**src/rtl/data_path_param.sv**
```systemverilog
// Parametrised K&S datapath: instruction register, decoder, program counter,
// register file, eight-op ALU and flags register between the control unit and RAM.
package k_and_s_pkg;
  typedef enum logic [3:0] {
    I_NOP, I_LOAD, I_STORE, I_MOVE, I_ADD, I_SUB, I_AND, I_OR,
    I_BRANCH, I_BZERO, I_BNEG, I_BOV, I_BNOV, I_BNNEG, I_BNZERO, I_HALT
  } decoded_instruction_type;
endpackage

module data_path_param
  import k_and_s_pkg::*;
#(
  parameter int DATA_W   = 16,
  parameter int NUM_REGS = 4,
  parameter int ADDR_W   = 5
) (
  input  logic                    clk,
  input  logic                    rst_n,
  input  logic                    branch,
  input  logic                    pc_enable,
  input  logic                    ir_enable,
  input  logic                    addr_sel,
  input  logic                    c_sel,
  input  logic [2:0]              operation,
  input  logic                    write_reg_enable,
  input  logic                    flags_reg_enable,
  output decoded_instruction_type decoded_instruction,
  output logic                    zero_op,
  output logic                    neg_op,
  output logic                    unsigned_overflow,
  output logic                    signed_overflow,
  output logic [ADDR_W-1:0]       ram_addr,
  output logic [ADDR_W-1:0]       pc_out,
  output logic [DATA_W-1:0]       data_out,
  input  logic [DATA_W-1:0]       data_in
);
  localparam int REG_AW = $clog2(NUM_REGS);
  localparam int MSB    = DATA_W - 1;

  logic [DATA_W-1:0] ir;
  logic [ADDR_W-1:0] pc;
  logic [DATA_W-1:0] rf [NUM_REGS];
  logic [7:0]        opcode;
  logic [REG_AW-1:0] ra, rb, rc;
  logic [ADDR_W-1:0] addr;

  assign opcode = ir[DATA_W-1 -: 8];

  // NOTE: every output gets a default before the case so no path leaves a
  // value unassigned and no latch is inferred.
  always_comb begin
    decoded_instruction = I_NOP;
    ra   = '0;
    rb   = '0;
    rc   = '0;
    addr = '0;
    case (opcode)
      8'h81: begin decoded_instruction = I_LOAD;  rc = ir[ADDR_W +: REG_AW]; addr = ir[ADDR_W-1:0]; end
      8'h82: begin decoded_instruction = I_STORE; ra = ir[ADDR_W +: REG_AW]; addr = ir[ADDR_W-1:0]; end
      8'h91: begin
        decoded_instruction = I_MOVE;
        ra = ir[REG_AW-1:0];
        rb = ir[REG_AW-1:0];
        rc = ir[2*REG_AW +: REG_AW];
      end
      8'hA1, 8'hA2, 8'hA3, 8'hA4: begin
        case (opcode[2:0])
          3'd1:    decoded_instruction = I_ADD;
          3'd2:    decoded_instruction = I_SUB;
          3'd3:    decoded_instruction = I_AND;
          default: decoded_instruction = I_OR;
        endcase
        ra = ir[REG_AW-1:0];
        rb = ir[REG_AW +: REG_AW];
        rc = ir[2*REG_AW +: REG_AW];
      end
      8'h01: begin decoded_instruction = I_BRANCH; addr = ir[ADDR_W-1:0]; end
      8'h02: begin decoded_instruction = I_BZERO;  addr = ir[ADDR_W-1:0]; end
      8'h03: begin decoded_instruction = I_BNEG;   addr = ir[ADDR_W-1:0]; end
      8'h05: begin decoded_instruction = I_BOV;    addr = ir[ADDR_W-1:0]; end
      8'h06: begin decoded_instruction = I_BNOV;   addr = ir[ADDR_W-1:0]; end
      8'h0A: begin decoded_instruction = I_BNNEG;  addr = ir[ADDR_W-1:0]; end
      8'h0B: begin decoded_instruction = I_BNZERO; addr = ir[ADDR_W-1:0]; end
      8'hFF: decoded_instruction = I_HALT;
      default: ;
    endcase
  end

  logic [DATA_W-1:0] a, b, alu_res, bus_c;
  logic [DATA_W:0]   sum;
  logic              alu_uov, alu_sov;

  assign a = rf[ra];
  assign b = rf[rb];

  always_comb begin
    sum     = '0;
    alu_res = '0;
    alu_uov = 1'b0;
    alu_sov = 1'b0;
    case (operation)
      3'b000: alu_res = a | b;
      3'b001: begin
        sum     = {1'b0, a} + {1'b0, b};
        alu_res = sum[MSB:0];
        alu_uov = sum[DATA_W];
        // carry into the MSB is recovered from the MSB sum bit
        alu_sov = (a[MSB] ^ b[MSB] ^ alu_res[MSB]) ^ sum[DATA_W];
      end
      3'b010: begin
        sum     = {1'b0, a} + {1'b0, ~b} + {{DATA_W{1'b0}}, 1'b1};
        alu_res = sum[MSB:0];
        alu_uov = ~sum[DATA_W];
        alu_sov = (a[MSB] != b[MSB]) && (alu_res[MSB] != a[MSB]);
      end
      3'b011: alu_res = a & b;
      3'b100: alu_res = a ^ b;
      3'b101: begin alu_res = {a[MSB-1:0], 1'b0}; alu_uov = a[MSB]; end
      3'b110: begin alu_res = {1'b0, a[MSB:1]};   alu_uov = a[0];   end
      default: alu_res = a;
    endcase
  end

  assign bus_c    = c_sel ? alu_res : data_in;
  assign ram_addr = addr_sel ? addr : pc;
  assign pc_out   = pc;
  assign data_out = a;

  // NOTE: sequential state uses non-blocking assignments so every register
  // samples the pre-edge IR/PC; a write in the same cycle as ir_enable
  // therefore lands in the old instruction's rc.
  always_ff @(posedge clk or negedge rst_n) begin
    if (!rst_n) begin
      ir                <= '0;
      pc                <= '0;
      zero_op           <= 1'b0;
      neg_op            <= 1'b0;
      unsigned_overflow <= 1'b0;
      signed_overflow   <= 1'b0;
    end else begin
      if (ir_enable) ir <= data_in;
      if (pc_enable) pc <= branch ? addr : pc + ADDR_W'(1);
      if (flags_reg_enable) begin
        zero_op           <= (alu_res == '0);
        neg_op            <= alu_res[MSB];
        unsigned_overflow <= alu_uov;
        signed_overflow   <= alu_sov;
      end
    end
  end

  // NOTE: the register file is built from flops, so it is cleared by the
  // async reset like the rest of the state (a RAM macro could not be).
  always_ff @(posedge clk or negedge rst_n) begin
    if (!rst_n) begin
      for (int i = 0; i < NUM_REGS; i++) rf[i] <= '0;
    end else if (write_reg_enable) begin
      rf[rc] <= bus_c;
    end
  end
endmodule

```
**config.mk**
```make
export PLATFORM = ihp-sg13g2
export DESIGN_NAME = data_path_param
export DESIGN_NICKNAME = d
export VERILOG_FILES = /design/src/rtl/data_path_param.sv
export SDC_FILE = /design/constraint.sdc
export NUM_CORES = 1
export LEC_CHECK = 0
export BUFFER_PORTS_ARGS = -buffer_cell sg13g2_buf_2
export CAP_MARGIN = 25
export CORE_MARGIN = 24
export CORE_UTILIZATION = 60
export DETAILED_ROUTE_END_ITERATION = 8
export HOLD_SLACK_MARGIN = 0.02
export PLACE_DENSITY = 0.8
export SYNTH_ARGS = -nofsm -noshare
export SYNTH_HDL_FRONTEND = slang
export SYNTH_SLANG_ARGS = --single-unit
```
**constraint.sdc**
```tcl
create_clock -name clk -period 3.9 [get_ports clk]
set_clock_uncertainty 0.2 [all_clocks]
set_input_delay 0.585 -clock clk [delete_from_list [all_inputs] [get_ports clk]]
set_output_delay 0.585 -clock clk [all_outputs]
set_load 0.01 [all_outputs]
```
**ihp-sg13g2_excerpts/config.mk**
```make
# Excerpt of ihp-sg13g2/config.mk
# The design's config.mk overrides what is set with ?=.
export DONT_USE_CELLS += \
sg13g2_lgcp_1 \
sg13g2_sighold \
sg13g2_slgcp_1 \
sg13g2_dfrbp_2
export CORE_MARGIN ?= 17.5
export PLACE_DENSITY ?= 0.65
export MIN_ROUTING_LAYER    ?= Metal2
export MAX_ROUTING_LAYER    ?= Metal5
```
**ihp-sg13g2_excerpts/tech.lef**
```lef
# Excerpt of ihp-sg13g2/lef/sg13g2_tech.lef
LAYER Metal1
  TYPE ROUTING ;
  DIRECTION HORIZONTAL ;
  PITCH 0.42 ;
  WIDTH 0.16 ;
END Metal1
LAYER Metal2
  TYPE ROUTING ;
  DIRECTION VERTICAL ;
  PITCH 0.48 ;
  WIDTH 0.20 ;
END Metal2
LAYER Metal3
  TYPE ROUTING ;
  DIRECTION HORIZONTAL ;
  PITCH 0.42 ;
  WIDTH 0.20 ;
END Metal3
LAYER Metal4
  TYPE ROUTING ;
  DIRECTION VERTICAL ;
  PITCH 0.48 ;
  WIDTH 0.20 ;
END Metal4
LAYER Metal5
  TYPE ROUTING ;
  DIRECTION HORIZONTAL ;
  PITCH 0.42 ;
  WIDTH 0.20 ;
END Metal5
# Excerpt of ihp-sg13g2/lef/sg13g2_stdcell.lef
SITE CoreSite
  CLASS CORE ;
  SIZE 0.48 BY 3.78 ;
END CoreSite
```
**ihp-sg13g2_excerpts/setRC.tcl**
```tcl
# Excerpt of ihp-sg13g2/setRC.tcl
# kohm/um and pF/um, for estimates until the routed wires are extracted.
set_layer_rc -layer Metal2 -resistance 2.53519E-03 -capacitance 1.69121E-04
set_layer_rc -layer Metal3 -resistance 1.54329E-03 -capacitance 1.82832E-04
set_layer_rc -layer Metal4 -resistance 6.31424E-04 -capacitance 1.66454E-04
set_layer_rc -layer Metal5 -resistance 6.84051E-04 -capacitance 8.57431E-05
set_wire_rc -signal -resistance 2.07259E-03 -capacitance 1.73072E-04
set_wire_rc -clock -resistance 2.48603E-03 -capacitance 1.44812E-04
```
**ihp-sg13g2_excerpts/cells.lib**
```liberty
/* Excerpt of the cell library that the flow read, with its values unchanged. It holds, for a
   selection of cell families, the type with the most total area after synthesis. Some cells of the
   worst setup path after synthesis are included. Some of that path's arcs have their delay table,
   with only the index points near the path's slews and loads. Where several tables fit an arc's
   edges, the slowest sets its delay; tables that set no delay on this path are left out. Further
   tables are examples, with their first few index points only. Other cells, attributes and tables
   are omitted. */
/* ihp-sg13g2/lib/sg13g2_stdcell_typ_1p20V_25C.lib */
library (sg13g2_stdcell_typ_1p20V_25C) {
  delay_model : table_lookup;
  capacitive_load_unit (1,pf);
  leakage_power_unit : "1pW";
  time_unit : "1ns";
  voltage_unit : "1V";
  nom_temperature : 25;
  nom_voltage : 1.2;
  operating_conditions (sg13g2_stdcell_typ_1p20V_25C) {
    process : 1;
    temperature : 25;
    voltage : 1.2;
  }
  power_lut_template (POWER_7x7ds1) {
    variable_1 : input_transition_time;
    variable_2 : total_output_net_capacitance;
  }
  lu_table_template (TIMING_DELAY_7x7ds1) {
    variable_1 : input_net_transition;
    variable_2 : total_output_net_capacitance;
  }
  power_lut_template (passive_POWER_7x1ds1) {
    variable_1 : input_transition_time;
  }
  cell (sg13g2_a22oi_1) {
    area : 10.8486;
    pin (Y) {
      direction : "output";
      function : "!((A1*A2)+(B1*B2))";
      timing () {
        related_pin : "A1";
        timing_sense : negative_unate;
        timing_type : combinational;
        when : "(A2 * B1)";
        cell_fall (TIMING_DELAY_7x7ds1) {
          index_1 ("0.0186, 0.0966");
          index_2 ("0.001, 0.0234");
          values ( \
            "0.0444888, 0.13967", \
            "0.0760862, 0.181709" \
          );
        }
      }
    }
    pin (A1) {
      direction : "input";
      capacitance : 0.00310361;
    }
    pin (A2) {
      direction : "input";
      capacitance : 0.00309569;
    }
    pin (B1) {
      direction : "input";
      capacitance : 0.00303787;
    }
    pin (B2) {
      direction : "input";
      capacitance : 0.00301539;
    }
  }
  cell (sg13g2_buf_4) {
    area : 14.5152;
    pin (X) {
      direction : "output";
      function : "A";
      timing () {
        related_pin : "A";
        timing_sense : positive_unate;
        timing_type : combinational;
        cell_rise (TIMING_DELAY_7x7ds1) {
          index_1 ("0.0186, 0.0966");
          index_2 ("0.001, 0.0936, 0.156");
          values ( \
            "0.0708627, 0.146472, 0.190494", \
            "0.112562, 0.189354, 0.233147" \
          );
        }
      }
    }
    pin (A) {
      direction : "input";
      capacitance : 0.00370215;
    }
  }
  cell (sg13g2_dfrbpq_1) {
    area : 48.9888;
    cell_leakage_power : 510.516;
    pin (Q) {
      direction : "output";
      function : "IQ";
      timing () {
        related_pin : "CLK";
        timing_sense : non_unate;
        timing_type : rising_edge;
        cell_fall (TIMING_DELAY_7x7ds1) {
          index_1 ("0.0186, 0.0966, 0.174");
          index_2 ("0.001, 0.0234");
          values ( \
            "0.154285, 0.209118", \
            "0.191894, 0.246853", \
            "0.217177, 0.272107" \
          );
        }
      }
    }
    pin (CLK) {
      direction : "input";
      capacitance : 0.00276968;
      internal_power () {
        rise_power (passive_POWER_7x1ds1) {
          index_1 ("0.0186, 0.0966, 0.174");
          values ( \
            "0.0110468, 0.0106605, 0.0106869" \
          );
        }
      }
    }
    pin (D) {
      direction : "input";
      capacitance : 0.00141962;
    }
    pin (RESET_B) {
      direction : "input";
      capacitance : 0.00508666;
    }
    ff (IQ,IQN) {
      clear : "RESET_B'";
      clocked_on : "CLK";
      next_state : "D";
    }
  }
  cell (sg13g2_inv_4) {
    area : 10.8864;
    pin (Y) {
      direction : "output";
      function : "!(A)";
      timing () {
        related_pin : "A";
        timing_sense : negative_unate;
        timing_type : combinational;
        cell_rise (TIMING_DELAY_7x7ds1) {
          index_1 ("0.0966, 0.174, 0.3294");
          index_2 ("0.001, 0.0936");
          values ( \
            "0.031066, 0.126824", \
            "0.0379709, 0.16034", \
            "0.0459545, 0.212193" \
          );
        }
      }
    }
    pin (A) {
      direction : "input";
      capacitance : 0.0112211;
    }
  }
  cell (sg13g2_mux4_1) {
    area : 38.1024;
    cell_leakage_power : 464.975;
    pin (X) {
      direction : "output";
      function : "(A0*(!S0*!S1))+(A1*(S0*!S1))+(A2*(!S0*S1))+(A3*(S0*S1))";
      timing () {
        related_pin : "S0";
        timing_sense : negative_unate;
        timing_type : combinational;
        when : "(A2 * !A3 * S1)";
        cell_fall (TIMING_DELAY_7x7ds1) {
          index_1 ("0.0186, 0.0966");
          index_2 ("0.001, 0.0234");
          values ( \
            "0.194835, 0.275779", \
            "0.234428, 0.315231" \
          );
        }
      }
      internal_power () {
        related_pin : "S1";
        rise_power (POWER_7x7ds1) {
          index_1 ("0.0186, 0.0966");
          index_2 ("0.001, 0.0234");
          values ( \
            "0.00743647, 0.00773567", \
            "0.00772987, 0.00809227" \
          );
        }
      }
    }
    pin (A0) {
      direction : "input";
      capacitance : 0.0027824;
    }
    pin (A1) {
      direction : "input";
      capacitance : 0.00275974;
    }
    pin (A2) {
      direction : "input";
      capacitance : 0.00278105;
    }
    pin (A3) {
      direction : "input";
      capacitance : 0.00284281;
    }
    pin (S0) {
      direction : "input";
      capacitance : 0.00824878;
    }
    pin (S1) {
      direction : "input";
      capacitance : 0.00501805;
    }
  }
  cell (sg13g2_nand2_1) {
    area : 7.2576;
    cell_leakage_power : 81.2456;
    pin (Y) {
      direction : "output";
      function : "!(A*B)";
    }
    pin (A) {
      direction : "input";
      capacitance : 0.00288593;
    }
    pin (B) {
      direction : "input";
      capacitance : 0.00297812;
    }
  }
  cell (sg13g2_nor2_1) {
    area : 7.2576;
    pin (Y) {
      direction : "output";
      function : "!(A+B)";
      timing () {
        related_pin : "A";
        timing_sense : negative_unate;
        timing_type : combinational;
        cell_rise (TIMING_DELAY_7x7ds1) {
          index_1 ("0.0186, 0.0966");
          index_2 ("0.001, 0.0234");
          values ( \
            "0.0419479, 0.172917", \
            "0.0656106, 0.20404" \
          );
        }
      }
    }
    pin (A) {
      direction : "input";
      capacitance : 0.00304068;
    }
    pin (B) {
      direction : "input";
      capacitance : 0.00291906;
    }
  }
  cell (sg13g2_o21ai_1) {
    area : 9.072;
    cell_leakage_power : 126.64;
    pin (Y) {
      direction : "output";
      function : "!((A1+A2)*B1)";
      timing () {
        related_pin : "A2";
        timing_sense : negative_unate;
        timing_type : combinational;
        cell_rise (TIMING_DELAY_7x7ds1) {
          index_1 ("0.0186, 0.0966");
          index_2 ("0.001, 0.0234, 0.039");
          values ( \
            "0.0584838, 0.216364, 0.323736", \
            "0.0878974, 0.251992, 0.359716" \
          );
        }
      }
    }
    pin (A1) {
      direction : "input";
      capacitance : 0.00337155;
    }
    pin (A2) {
      direction : "input";
      capacitance : 0.0033406;
    }
    pin (B1) {
      direction : "input";
      capacitance : 0.00320963;
    }
  }
}
```
* Cells and area after synthesis, for the excerpt's cell types
** Cells by type
- dfrbpq_1 :: number 88, total area 4311.0 µm²
- mux4_1 :: number 34, total area 1295.5 µm²
- o21ai_1 :: number 115, total area 1043.3 µm²
- nand2_1 :: number 102, total area 740.3 µm²
- nor2_1 :: number 79, total area 573.4 µm²
- a22oi_1 :: number 30, total area 325.5 µm²
- buf_4 :: number 11, total area 159.7 µm²
- inv_4 :: number 5, total area 54.4 µm²
- other types (33) :: number 543, total area 5882.3 µm²
- all cells :: number 1007, total area 14385.2 µm²

* Cell delays on the worst setup path before layout
OpenSTA, ideal clock, no wires.
** Start of the path
- Path type :: flip-flop to flip-flop
- Launch clock arrival :: 0.0000 ns
** Arc by arc
- dfrbpq_1 :: arc CLK->Q, edge in and out rise->fall, input slew 0.0000 ns, fanout 1, output load 0.0084 pF, cell delay 0.1635 ns, output arrival 0.1635 ns
- buf_8 :: arc A->X, edge in and out fall->fall, input slew 0.0358 ns, fanout 9, output load 0.0289 pF, cell delay 0.0811 ns, output arrival 0.2446 ns
- nor2_1 :: arc A->Y, edge in and out fall->rise, input slew 0.0269 ns, fanout 1, output load 0.0051 pF, cell delay 0.0686 ns, output arrival 0.3132 ns
- xnor2_1 :: arc B->Y, edge in and out rise->fall, input slew 0.0614 ns, fanout 2, output load 0.0083 pF, cell delay 0.0890 ns, output arrival 0.4022 ns
- a21o_2 :: arc A2->X, edge in and out fall->fall, input slew 0.0702 ns, fanout 1, output load 0.0084 pF, cell delay 0.1594 ns, output arrival 0.5616 ns
- buf_8 :: arc A->X, edge in and out fall->fall, input slew 0.0390 ns, fanout 6, output load 0.0178 pF, cell delay 0.0787 ns, output arrival 0.6404 ns
- a22oi_1 :: arc B1->Y, edge in and out fall->rise, input slew 0.0230 ns, fanout 1, output load 0.0087 pF, cell delay 0.1044 ns, output arrival 0.7447 ns
- buf_8 :: arc A->X, edge in and out rise->rise, input slew 0.1124 ns, fanout 7, output load 0.0763 pF, cell delay 0.1288 ns, output arrival 0.8735 ns
- mux4_1 :: arc S0->X, edge in and out rise->fall, input slew 0.0540 ns, fanout 5, output load 0.0227 pF, cell delay 0.2911 ns, output arrival 1.1646 ns
- inv_4 :: arc A->Y, edge in and out fall->rise, input slew 0.0987 ns, fanout 7, output load 0.0309 pF, cell delay 0.0624 ns, output arrival 1.2270 ns
- a22oi_1 :: arc A1->Y, edge in and out rise->fall, input slew 0.0516 ns, fanout 2, output load 0.0054 pF, cell delay 0.0774 ns, output arrival 1.3044 ns
- o21ai_1 :: arc A2->Y, edge in and out fall->rise, input slew 0.0624 ns, fanout 1, output load 0.0039 pF, cell delay 0.0956 ns, output arrival 1.4000 ns
- buf_4 :: arc A->X, edge in and out rise->rise, input slew 0.0806 ns, fanout 6, output load 0.0214 pF, cell delay 0.1209 ns, output arrival 1.5209 ns
- nand2_1 :: arc B->Y, edge in and out rise->fall, input slew 0.0408 ns, fanout 3, output load 0.0082 pF, cell delay 0.0734 ns, output arrival 1.5943 ns
- a21oi_1 :: arc A1->Y, edge in and out fall->rise, input slew 0.0636 ns, fanout 2, output load 0.0108 pF, cell delay 0.1208 ns, output arrival 1.7151 ns
- mux2_1 :: arc S->X, edge in and out rise->fall, input slew 0.1174 ns, fanout 1, output load 0.0030 pF, cell delay 0.1835 ns, output arrival 1.8986 ns
- a221oi_1 :: arc A2->Y, edge in and out fall->rise, input slew 0.0354 ns, fanout 2, output load 0.0056 pF, cell delay 0.1667 ns, output arrival 2.0652 ns
- and3_1 :: arc B->X, edge in and out rise->rise, input slew 0.1423 ns, fanout 1, output load 0.0031 pF, cell delay 0.1506 ns, output arrival 2.2158 ns
- nand4_1 :: arc C->Y, edge in and out rise->fall, input slew 0.0358 ns, fanout 1, output load 0.0030 pF, cell delay 0.1005 ns, output arrival 2.3163 ns
- nor4_1 :: arc C->Y, edge in and out fall->rise, input slew 0.0901 ns, fanout 1, output load 0.0031 pF, cell delay 0.1450 ns, output arrival 2.4613 ns
- nand4_1 :: arc D->Y, edge in and out rise->fall, input slew 0.1214 ns, fanout 1, output load 0.0032 pF, cell delay 0.1321 ns, output arrival 2.5934 ns
- o21ai_1 :: arc A2->Y, edge in and out fall->rise, input slew 0.0833 ns, fanout 1, output load 0.0014 pF, cell delay 0.0859 ns, output arrival 2.6793 ns
** At the end point
- Arrival time :: 2.6793 ns
- Required time :: 3.5705 ns
- Slack :: 0.8912 ns

==> results_tabular.tex <==
\begin{tabular}{lr}
\hline
Metric & Value \\
\hline
\multicolumn{2}{l}{\textbf{Outcome}} \\
\quad Outcome & finished, violations left \\
\quad Violated checks & max-fanout violations \\
\multicolumn{2}{l}{\textbf{Setup path}} \\
\quad Worst-path maximum fanout & 6 \\
\quad Critical register-to-register path startpoint & ir[14]\$\_DFFE\_PN0P\_ \\
\quad Worst Reg-to-Reg Cells & 21 \\
\quad Critical path startpoint category & flip-flop \\
\quad Worst Path Required & 3.86 ns \\
\quad WP data arrival & 3.68 ns \\
\quad RR Endpoint & zero\_op\$\_DFFE\_PN0P\_ \\
\quad Capturing element type of the critical path & flip-flop \\
\quad Reg-to-reg setup timing slack & 0.18 ns \\
\quad Setup Crit Path Kind & flip-flop to flip-flop \\
\multicolumn{2}{l}{\textbf{Placement}} \\
\quad HPWL after detailed placement & 25600 microns \\
\quad Port Buf Inserts & 61 \\
\quad Area post-placement & 14800 sq um \\
\quad Placer's final routability congestion estimate & 0.512 \\
\multicolumn{2}{l}{\textbf{STA}} \\
\quad Number of max-fanout violations in the final report & 1 \\
\quad Highest clock rate & 269 MHz \\
\quad \# setup viols final & 0 \\
\quad Measured slew at the worst slew-check pin & 0.637 ns \\
\quad Final number of max-transition violations & 0 \\
\quad Final TNS setup & 0 ns \\
\quad Fin crit share & 95.4\% \\
\quad Final number of hold-violating endpoints & 0 \\
\quad Post-route minimum period & 3.72 ns \\
\quad Headroom to the max-slew limit & 74.6\% \\
\multicolumn{2}{l}{\textbf{Final layout}} \\
\quad Post-Layout Inst Area & 15700 sq um \\
\quad End-of-flow core utilization & 67.3\% \\
\quad Area grow syn2layout & 9.35\% \\
\quad Count of filler cells inserted in the layout & 1155 \\
\quad Antenna Diode Count & 0 \\
\quad Nets & 1133 \\
\quad Ratio of cells with drive above 1 in the final layout & 11.2\% \\
\quad FF/Latch Area & 4310 sq um \\
\quad Area of combinational cells with multiple inputs & 8790 sq um \\
\multicolumn{2}{l}{\textbf{CTS}} \\
\quad TritonCTS clock tree & done \\
\quad H-Tree Level Count & 4 \\
\quad Sink count of the clock tree & 88 \\
\quad Quantity of hold-fixing buffers added after cts & 0 \\
\quad Clock input transition at the sequential cells of the worst setup and hold paths & 0.03 ns \\
\quad Number of buffers created by CTS & 17 \\
\quad Clock latency reported for the late side of the worst-skew pair & 0.30 ns \\
\quad Clock Root Buffer & sg13g2\_buf\_8 \\
\quad Bufs on Longest Clock Path & 2 \\
\multicolumn{2}{l}{\textbf{GRT}} \\
\quad Via count of the first global-routing pass & 7830 \\
\quad Largest net degree at the start of global routing & 17 \\
\quad Global-route total usage across every layer & 10.6\% \\
\quad Initial antenna violation count & 0 \\
\quad Grt ovf & 0 \\
\quad Global-route wire length before repair & 52200 microns \\
\multicolumn{2}{l}{\textbf{Pwr}} \\
\quad Largest voltage drop on the vdd net & 0.00350 V \\
\quad Switching Power & 1.40 mW \\
\quad Gate power share & 41.3\% \\
\quad Leakage power total & 574 nW \\
\quad Internal power & 2.75 mW \\
\quad Cell Pwr Density & 264 nW/um\^{}2 \\
\quad Switching fraction of total power & 33.6\% \\
\quad Share of power burned in the clock network & 21.8\% \\
\quad Flop pwr share & 36.9\% \\
\multicolumn{2}{l}{\textbf{Logic synthesis}} \\
\quad Fraction of synthesized cell area taken by the top area cell type & 30.0\% \\
\quad Count of yosys warnings during synthesis & 1 \\
\quad Primary flip-flop cell chosen by synthesis mapping & sg13g2\_dfrbpq\_1 \\
\quad Most instantiated library cell after synthesis & sg13g2\_o21ai\_1 \\
\quad Post-synthesis compound-gate area fraction & 17.9\% \\
\quad Net count of the mapped netlist & 1035 \\
\quad Share of the yosys chip area belonging to registers & 30.0\% \\
\quad Post-synth top cells & 115 x sg13g2\_o21ai\_1, 102 x sg13g2\_nand2\_1, 88 x sg13g2\_dfrbpq\_1 \\
\quad Share of synthesized area spent on multiplexers & 17.1\% \\
\quad Post-Syn Area & 14400 sq um \\
\quad Number of flip-flops and latches in the synthesized netlist & 88 \\
\quad Main combinational cell family by area after synthesis & simple AND/OR/NAND/NOR gates \\
\quad Cell types occupying the most area after synthesis & sg13g2\_dfrbpq\_1 30\%, sg13g2\_mux4\_1 9.0\%, sg13g2\_mux2\_1 8.1\% \\
\quad Gate count after technology mapping & 1007 \\
\quad Post-synthesis share of cell area spent on xor and xnor gates & 2.22\% \\
\quad Dominant cell type by area after synthesis & sg13g2\_dfrbpq\_1 \\
\quad Simple logic cell fraction of the synthesized area & 23.6\% \\
\quad Synthesized area per cell & 14.3 sq um \\
\quad Count of distinct cell types in the synthesized netlist & 41 \\
\multicolumn{2}{l}{\textbf{Detailed routing}} \\
\quad First-pass detailed-route iteration total & 5 \\
\quad Via count & 8009 \\
\quad Detail Route Antenna Nets & 0 \\
\quad DR iter-0 viols & 626 \\
\quad Vias per cell & 7.21 \\
\quad Routed WL per cell & 30.4 microns \\
\quad Sum of routed wire length over all layers & 33800 microns \\
\quad Number of remaining DRC errors & 0 \\
\multicolumn{2}{l}{\textbf{Worst hold path}} \\
\quad Path type of the worst min-delay path & flip-flop to flip-flop \\
\quad Hold Path Cell Cnt & 2 \\
\quad Origin of the worst min-delay path & zero\_op\$\_DFFE\_PN0P\_ \\
\quad Endpoint of the worst hold-timing path & zero\_op\$\_DFFE\_PN0P\_ \\
\multicolumn{2}{l}{\textbf{Floorplanning}} \\
\quad Placeable Area & 23400 sq um \\
\quad Area of the die & 41100 sq um \\
\quad Num tapcells & 0 \\
\quad Starting utilization of the core area & 61.6\% \\
\quad Width of the die & 203 microns \\
\quad Number of rows in the core area & 40 \\
\quad Die height & 203 microns \\
\quad Count of pins on the block boundary & 62 \\
\multicolumn{2}{l}{\textbf{Flow run}} \\
\quad Number of max-capacitance violations reported & 0 \\
\hline
\end{tabular}
routing by layer:
metal   track usage (%)  wire length [microns]  vias to the layer above
Metal4            0.562                   2410                        0
Metal3             16.9                  15100                      393
Metal5                0                      0                        -
Metal2             25.9                  16300                     3735
Metal1                -                      -                     3881
metrics by stage:
step	std cells	total power [mW]	hold slack, ns	setup WS [ns]
2_1_floorplan	1007	2.77	0.0713	0.891
3_3_place_gp	1071	3.11	0.0821	0.202
3_5_place_dp	1071	3.14	0.0840	0.0706
4_1_cts	1096	4.07	0.100	0.0466
5_1_grt	1111	4.35	0.120	-0.0108
6_report	1111	4.15	0.104	0.180
layout make-up:
type,instances,area share [%]
multi-input combinational,755,55.8
sequential,88,27.4
timing repair buffer,171,9.02
clock buffer,17,4.76
inverter,72,2.69
clock inverter,8,0.277
critical path, stage by stage (launching register included):
cell and delay, ns:
sg13g2_dfrbpq_1 0.19, sg13g2_nand2b_2 0.17, sg13g2_nor3_2 0.18, sg13g2_nand2_2 0.11, sg13g2_o21ai_1 0.13, sg13g2_buf_2 0.20, sg13g2_buf_2 0.20, sg13g2_mux4_1 0.36
sg13g2_buf_1 0.12, sg13g2_buf_1 0.08, sg13g2_xnor2_1 0.18, sg13g2_nor2_1 0.10, sg13g2_a21o_1 0.13, sg13g2_a221oi_1 0.16, sg13g2_o21ai_1 0.08, sg13g2_a221oi_1 0.11
sg13g2_buf_2 0.13, sg13g2_and3_1 0.13, sg13g2_nand4_1 0.15, sg13g2_nor4_1 0.18, sg13g2_nand4_1 0.17, sg13g2_o21ai_1 0.12
placed cells by master (no fill, tap or decap), types with 3 or more instances in the layout:
cell,count
sg13g2_xor2_1,7
sg13g2_buf_8,3
sg13g2_nor2b_1,11
sg13g2_o21ai_1,115
sg13g2_buf_1,98
sg13g2_nand3_1,38
sg13g2_nor4_1,6
sg13g2_nand2b_2,4
sg13g2_inv_1,73
sg13g2_nand3b_1,6
sg13g2_nand2b_1,23
sg13g2_buf_16,16
sg13g2_buf_2,68
sg13g2_a22oi_1,30
sg13g2_nand2_1,102
sg13g2_and3_1,9
sg13g2_a21oi_2,5
sg13g2_or4_1,4
sg13g2_mux4_1,34
sg13g2_or2_1,13
sg13g2_xnor2_1,15
sg13g2_dfrbpq_1,88
sg13g2_nor2_1,79
sg13g2_buf_4,3
sg13g2_a21o_1,19
sg13g2_nand4_1,15
sg13g2_and2_1,16
sg13g2_nor4_2,5
sg13g2_nor3_1,29
sg13g2_inv_4,5
sg13g2_nor3_2,6
sg13g2_or3_1,7
sg13g2_a221oi_1,23
sg13g2_mux2_1,64
sg13g2_a21oi_1,61
power groups by stage:
stage / Sequential, mW / Combinational, mW / Clock [mW]
4_1_cts: 1.53 / 1.63 / 0.910
3_3_place_gp: 1.53 / 1.59 / 0
5_1_grt: 1.54 / 1.86 / 0.944
3_5_place_dp: 1.53 / 1.61 / 0
2_1_floorplan: 1.50 / 1.27 / 0
6_report: 1.53 / 1.71 / 0.907
logic make-up after synthesis:
group,Yosys count
AND/OR/NAND/NOR,381
AO/OA/AOI/OAI,254
buffers and inverters,164
multiplexers,98
flip-flops,88
XOR/XNOR,22
worst max path at each step:
stage                  startpoint                   to  slack (ns)  depth (start not counted)
6_report       ir[14]$_DFFE_PN0P_  zero_op$_DFFE_PN0P_        0.18                         21
5_1_grt        ir[14]$_DFFE_PN0P_   rf[29]$_DFFE_PN0P_       -0.01                         21
4_1_cts        ir[14]$_DFFE_PN0P_   rf[29]$_DFFE_PN0P_        0.05                         18
3_5_place_dp   ir[14]$_DFFE_PN0P_   rf[45]$_DFFE_PN0P_        0.07                         18
3_3_place_gp   ir[14]$_DFFE_PN0P_   rf[45]$_DFFE_PN0P_        0.20                         18
2_1_floorplan   ir[8]$_DFFE_PN0P_  zero_op$_DFFE_PN0P_        0.89                         21
what timing repair did:
| action | in CTS | in global routing |
|---|---|---|
| hold endpoints to repair | 0 | 0 |
| pin swaps | 0 | 8 |
| endpoints found under the setup margin | 4 | 15 |
| resized for setup | 1 | 8 |
| setup buffers | 0 | 15 |
sequential cells by signal, indices dropped and copies added, names as in the netlist:
name,cells
rf,64
ir,15
pc_out,5
neg_op,1
signed_overflow,1
unsigned_overflow,1
zero_op,1
Note: power is estimated with default switching activity, not from simulation.
